**config.mk**
```make
export PLATFORM = asap7
export DESIGN_NAME = v_elem_seq
export DESIGN_NICKNAME = d
export VERILOG_FILES = /design/src/rtl/v_pkg.sv /design/src/rtl/v_mask_gen.sv /design/src/rtl/v_elem_seq.sv
export SDC_FILE = /design/constraint.sdc
export NUM_CORES = 1
export LEC_CHECK = 0
export BUFFER_PORTS_ARGS = -buffer_cell BUFx2_ASAP7_75t_R
export CAP_MARGIN = 10
export CORE_AREA = 1.5 1.5 12.5 10
export CORNER = TC
export DETAILED_ROUTE_END_ITERATION = 10
export DIE_AREA = 0 0 14 11.5
export PLACE_DENSITY_LB_ADDON = 0.08
export SYNTH_ARGS = -nofsm -noshare
export SYNTH_HDL_FRONTEND = slang
export SYNTH_SLANG_ARGS = --single-unit
```
**constraint.sdc**
```tcl
# times in ps, capacitances in fF
create_clock -name clk -period 360 [get_ports clk]
set_input_delay 0 -clock clk [delete_from_list [all_inputs] [get_ports clk]]
set_output_delay 0 -clock clk [all_outputs]
set_load 0.5 [all_outputs]
```
**src/rtl/v_pkg.sv**
```systemverilog
// Shared vector definitions: element-width / group-multiplier codes, sequencer
// states, default geometry and the funct6 opcodes also used by the decoder.
package v_pkg;

  localparam int V_VLEN_DEF = 128;
  localparam int V_DW_DEF   = 64;

  typedef enum logic [2:0] {
    SEW_8  = 3'd0,
    SEW_16 = 3'd1,
    SEW_32 = 3'd2,
    SEW_64 = 3'd3
  } sew_e;

  typedef enum logic [2:0] {
    LMUL_1 = 3'd0,
    LMUL_2 = 3'd1,
    LMUL_4 = 3'd2,
    LMUL_8 = 3'd3
  } lmul_e;

  typedef enum logic {
    IDLE  = 1'b0,
    ISSUE = 1'b1
  } seq_state_e;

  localparam logic [5:0] F6_VADD = 6'b000000;
  localparam logic [5:0] F6_VSUB = 6'b000010;
  localparam logic [5:0] F6_VAND = 6'b001001;
  localparam logic [5:0] F6_VOR  = 6'b001010;
  localparam logic [5:0] F6_VXOR = 6'b001011;

  function automatic logic sew_legal(input logic [2:0] code);
    return code <= 3'(SEW_64);
  endfunction

  function automatic logic [3:0] sew_bytes(input logic [2:0] code);
    return 4'd1 << code[1:0];
  endfunction

  // Fractional and reserved group multipliers are not supported.
  function automatic logic lmul_legal(input logic [2:0] code);
    return code <= 3'(LMUL_8);
  endfunction

  function automatic logic [3:0] lmul_factor(input logic [2:0] code);
    return 4'd1 << code[1:0];
  endfunction

endpackage

```
**src/rtl/v_mask_gen.sv**
```systemverilog
// Remaining-byte count to per-beat byte-enable mask: lane i is enabled when
// more than i bytes remain, so a count >= DWB yields all ones.
module v_mask_gen #(
  parameter int DW = 64,
  parameter int RW = 8
) (
  input  logic [RW-1:0]   rem,
  output logic [DW/8-1:0] mask
);

  for (genvar gi = 0; gi < DW / 8; gi++) begin : g_lane
    assign mask[gi] = (rem > RW'(gi));
  end

endmodule

```
**src/rtl/v_elem_seq.sv**
```systemverilog
// Vector element sequencer: latches one instruction plus its vl/vsew/vlmul and
// strip-mines the register group into DW-bit micro-ops for the lane datapath.
module v_elem_seq
  import v_pkg::*;
#(
  parameter int VLEN = V_VLEN_DEF,
  parameter int DW   = V_DW_DEF,
  localparam int BPR = VLEN / DW,
  localparam int DWB = DW / 8,
  localparam int HW  = (BPR > 1) ? $clog2(BPR) : 1
) (
  input  logic          clk,
  input  logic          rst,
  input  logic [4:0]    vl,
  input  logic [2:0]    vlmul,
  input  logic [2:0]    vsew,
  input  logic          in_valid,
  output logic          in_ready,
  input  logic [4:0]    in_vd,
  input  logic [4:0]    in_vs1,
  input  logic [4:0]    in_vs2,
  input  logic [5:0]    in_funct6,
  output logic          uop_valid,
  input  logic          uop_ready,
  output logic [4:0]    uop_vd,
  output logic [4:0]    uop_vs1,
  output logic [4:0]    uop_vs2,
  output logic [5:0]    uop_funct6,
  output logic [HW-1:0] uop_half,
  output logic [DWB-1:0] uop_mask,
  output logic          uop_last,
  output logic          done,
  output logic          illegal
);

  localparam int DWB_LG  = $clog2(DWB);
  localparam int BPR_LG  = $clog2(BPR);
  localparam int VLEN_LG = $clog2(VLEN / 8);

  seq_state_e state_q, state_d;
  logic [4:0] vd_q, vd_d;
  logic [4:0] vs1_q, vs1_d;
  logic [4:0] vs2_q, vs2_d;
  logic [5:0] funct6_q, funct6_d;
  logic [7:0] bytes_q, bytes_d;
  logic [4:0] last_beat_q, last_beat_d;
  logic [4:0] beat_q, beat_d;
  logic       done_q, done_d;
  logic       illegal_q, illegal_d;

  // Configuration decode, evaluated on the live CSR/specifier inputs.
  logic [3:0] lmul_mask;
  logic       misaligned;
  logic       dec_illegal;
  logic [4:0] vlmax_lg;
  logic [4:0] vlmax_small;
  logic [4:0] dec_elems;
  logic [7:0] dec_bytes;
  logic [8:0] dec_beats;
  logic [4:0] dec_last_beat;

  always_comb begin
    lmul_mask   = lmul_factor(vlmul) - 4'd1;
    misaligned  = |((in_vd[3:0] | in_vs1[3:0] | in_vs2[3:0]) & lmul_mask);
    dec_illegal = !sew_legal(vsew) || !lmul_legal(vlmul) || misaligned;

    // log2(VLMAX) = log2(LMUL) + log2(VLEN/8) - log2(SEWB)
    vlmax_lg    = 5'(vlmul[1:0]) + 5'(VLEN_LG) - 5'(vsew[1:0]);
    vlmax_small = 5'd1 << vlmax_lg;
    if (vlmax_lg >= 5'd5) begin
      dec_elems = vl;
    end else begin
      dec_elems = (vl > vlmax_small) ? vlmax_small : vl;
    end

    dec_bytes     = 8'(dec_elems) << vsew[1:0];
    dec_beats     = (9'(dec_bytes) + 9'(DWB - 1)) >> DWB_LG;
    dec_last_beat = 5'(dec_beats - 9'd1);
  end

  always_comb begin
    state_d     = state_q;
    vd_d        = vd_q;
    vs1_d       = vs1_q;
    vs2_d       = vs2_q;
    funct6_d    = funct6_q;
    bytes_d     = bytes_q;
    last_beat_d = last_beat_q;
    beat_d      = beat_q;
    done_d      = 1'b0;
    illegal_d   = 1'b0;

    case (state_q)
      IDLE: begin
        if (in_valid) begin
          if (dec_illegal) begin
            illegal_d = 1'b1;
          end else if (dec_elems == 5'd0) begin
            done_d = 1'b1;
          end else begin
            state_d     = ISSUE;
            vd_d        = in_vd;
            vs1_d       = in_vs1;
            vs2_d       = in_vs2;
            funct6_d    = in_funct6;
            bytes_d     = dec_bytes;
            last_beat_d = dec_last_beat;
            beat_d      = 5'd0;
          end
        end
      end
      ISSUE: begin
        if (uop_ready) begin
          if (beat_q == last_beat_q) begin
            state_d = IDLE;
            done_d  = 1'b1;
          end else begin
            beat_d = beat_q + 5'd1;
          end
        end
      end
      default: state_d = IDLE;
    endcase
  end

  always_ff @(posedge clk) begin
    if (rst) begin
      state_q     <= IDLE;
      vd_q        <= '0;
      vs1_q       <= '0;
      vs2_q       <= '0;
      funct6_q    <= '0;
      bytes_q     <= '0;
      last_beat_q <= '0;
      beat_q      <= '0;
      done_q      <= 1'b0;
      illegal_q   <= 1'b0;
    end else begin
      state_q     <= state_d;
      vd_q        <= vd_d;
      vs1_q       <= vs1_d;
      vs2_q       <= vs2_d;
      funct6_q    <= funct6_d;
      bytes_q     <= bytes_d;
      last_beat_q <= last_beat_d;
      beat_q      <= beat_d;
      done_q      <= done_d;
      illegal_q   <= illegal_d;
    end
  end

  // Micro-op fields derive from the held beat index, so they stay stable
  // under back-pressure; they read as zero whenever no beat is offered.
  logic       issuing;
  logic [4:0] reg_off;
  logic [7:0] rem_bytes;

  assign issuing   = (state_q == ISSUE);
  assign reg_off   = beat_q >> BPR_LG;
  assign rem_bytes = issuing ? (bytes_q - (8'(beat_q) << DWB_LG)) : 8'd0;

  v_mask_gen #(
    .DW (DW),
    .RW (8)
  ) u_mask_gen (
    .rem  (rem_bytes),
    .mask (uop_mask)
  );

  assign in_ready   = (state_q == IDLE) && !rst;
  assign uop_valid  = issuing;
  assign uop_vd     = issuing ? vd_q + reg_off : 5'd0;
  assign uop_vs1    = issuing ? vs1_q + reg_off : 5'd0;
  assign uop_vs2    = issuing ? vs2_q + reg_off : 5'd0;
  assign uop_funct6 = issuing ? funct6_q : 6'd0;
  assign uop_half   = issuing ? HW'(beat_q & 5'(BPR - 1)) : '0;
  assign uop_last   = issuing && (beat_q == last_beat_q);
  assign done       = done_q;
  assign illegal    = illegal_q;

endmodule

```
==> metrics <==
largest incremental delay on the critical path=62 ps; Worst-Skew Late Latency=56 ps; CP max FO=4; routability congestion estimate from global placement=0.557; share of post-route cells with drive strength above 1=56.6%; Clock Sinks=42; fin worst setup slack=-20.2 ps; gr usage total=7.54%; DRT Wirelength=990 um; CP Capture Type=primary output; Power per Cell Area=5320 mW/mm^2; Critical Path RT=360 ps; total negative slack=-142 ps; setup repair after global routing missed its margin=yes; number of H-tree levels=2; prevailing post-synth register cell=DFFHQNx1; Slowest-stage cell, CP=DFFHQNx1; post-placement worst setup slack=7.95 ps; gr ovfl total=0; synth warn=1; Layout area overhead=24.5%; first-pass GRT wire length=1610 um; worst setup path class=reg2out; total leakage power=56.0 nW; sequential share of the synthesized area=27.0%; Finish-stage setup viols=11; Placed Cells incl. Taps=474; number of nets in the synthesized netlist=392; first-pass iteration count of the detailed router=4; chain of cells forming the critical path=INVx2 > NAND2x2 > FAx1 > FAx1 > FAx1 > AND4x1 > AO21x1 > OA21x2 > OAI21x1 > BUFx3; failing checks=negative setup slack; most used cells in the layout excluding fill and tap cells=BUFx2 (111), DFFHQNx1 (42), BUFx3 (33); starting utilization of the core area=49.4%; clk buf depth=2; post-synthesis cell type count=43; Final HPWL DP=767 um; outcome=finished with violations; # port buffers=70; number of hold violations in the final report=0; worst supply voltage drop on vdd=2.28 mV; async set-reset flop share out of synthesis=0%; average via count per standard cell=6.76; normalized max-slew margin=64.2%; CTS tree=done; Total Nets Final=518; cell type with the highest occurrence count on the critical path=FAx1; Min Clock Period, post-route=380 ps; DRC violation count after routing=0; largest net degree at the start of global routing=22; cell area after synthesis=45.3 um^2; average detailed-routed wire length per instance=1.86 um; worst endpoint data arrival time=380 ps; Antenna Violating Nets Remaining=0; maximum operating frequency=2630 MHz; clock-pin slew on the worst setup and hold paths=23 ps; most common cell after layout, fill and taps aside=BUFx2; number of CTS-inserted buffers=5; Top-Level Pins=71; violation count after the first detailed-routing iteration=87; Final Non-Filler Cells=532; FILL cells=501; Tightest Hold Check Type=in2reg; max-slew violation count=0; worst setup skew after layout=2.48 ps; master cell of the clock root buffer=BUFx4; die outline width=14 um; number of register bits inferred by synthesis=42; number of cell rows=31; DR vias=3597; total core area=91.8 um^2; startpoint kind of the worst setup timing path=flop; synthesized area per cell=0.132 um^2; die boundary height=11.5 um; die area=161 um^2; synthesized instance count=344; via count of the first global-routing pass=3368; total of max-cap violations=0; number of inserted diodes=0; final worst path period share=106%; Worst-Margin Slew=115 ps
==> cells by family after synthesis <==
| logic type | after synthesis | synth area share (%) |
|---|---|---|
| buffers and inverters | 50 | 8.46 |
| adder cells (fa/ha/maj) | 14 | 5.98 |
| XOR/XNOR | 18 | 6.40 |
| AND/OR/NAND/NOR | 135 | 28.4 |
| flip-flops | 42 | 27.0 |
| AO/OA/AOI/OAI | 85 | 23.7 |
==> area by class of cell <==
class	count	area (um^2)	area share [%]
Multi-Input combinational cell	252	29.3	51.9
Tap cell	62	1.81	3.20
Sequential cell	42	12.2	21.7
Clock buffer	7	0.656	1.16
Timing Repair Buffer	144	11.1	19.7
Inverter	25	1.30	2.30
==> critical path, delay by kind of cell, from the launching register on <==
| family | cells | cell delay (ps) |
|---|---|---|
| buf+inv | 2 | 35 |
| fa+ha+maj | 3 | 110 |
| compound gates | 3 | 67 |
| flops | 1 | 62 |
| simple gates | 2 | 49 |
==> routing by layer <==
layer  vias to the layer above  GRT usage [%]  wire length, um
M7                           -              0                0
M4                          40           3.33               94
M6                           0              0                0
M3                         185           13.6              441
M5                           0           1.90               35
M2                        1952           18.2              419
M1                        1420              -                -
==> state kept, by name, summed over array words and instances, names as in the netlist <==
name / flops
bytes_q: 8
last_beat_q: 5
vs1_q: 5
vd_q: 5
funct6_q: 6
uop_valid: 1
vs2_q: 5
illegal: 1
beat_q: 5
done: 1
==> path summary, 6_finish.rpt <==
path              depth (start not counted)  slack (ps)             end           start
setup reg to reg                          8          19       beat_q[3]       beat_q[1]
hold / removal                            5           3         illegal         vsew[2]
hold reg to reg                           2          65  last_beat_q[4]  last_beat_q[4]
setup / recovery                         10         -20     uop_mask[1]       beat_q[0]
==> synth_stat cells (all sizes together), types with 4 or more instances <==
cell type / count / share of area [%]
AOI21: 6 / 1.5
AND4: 7 / 1.6
NAND2: 31 / 6.0
AO21: 11 / 2.1
AND2: 22 / 4.4
FA: 12 / 5.4
OAI21: 7 / 1.8
INV: 25 / 2.8
AO211: 4 / 2.1
AO221: 4 / 1.3
OR3: 15 / 2.9
AND3: 13 / 2.5
OR4: 8 / 1.8
NOR2: 21 / 4.1
DFFHQN: 42 / 27
OR2: 10 / 1.9
XOR2: 8 / 2.9
OA211: 30 / 7.7
OA21: 13 / 2.9
BUF: 25 / 5.7
XNOR2: 10 / 3.5
==> where the power goes <==
group          internal, mW  leakage (nW)  total [mW]  switching (mW)
clock network        0.0307         0.733      0.0736          0.0429
registers             0.142          9.23       0.144         0.00242
logic                0.0414          46.0      0.0827          0.0412
total                 0.214          56.0       0.300          0.0865
==> repair_timing <==
item,CTS,global route
pin swaps,9,4
resized for setup,11,0
hold buffers,47,0
hold endpoints to repair,28,0
setup buffers,4,0
setup endpoints to repair,13,14
==> per-stage QoR <==
stage	hold WS (ps)	power, mW	utilization (%)	cell area, um^2
global placement	21.9	0.224	56.4	51.8
global route	2.41	0.310	61.5	56.4
finish	3.00	0.300	61.5	56.4
CTS	1.29	0.302	61.5	56.4
floorplan	1.85	0.211	-	45.3
detailed placement	22.4	0.224	56.4	51.8
Power figures use the tool's default switching activity.
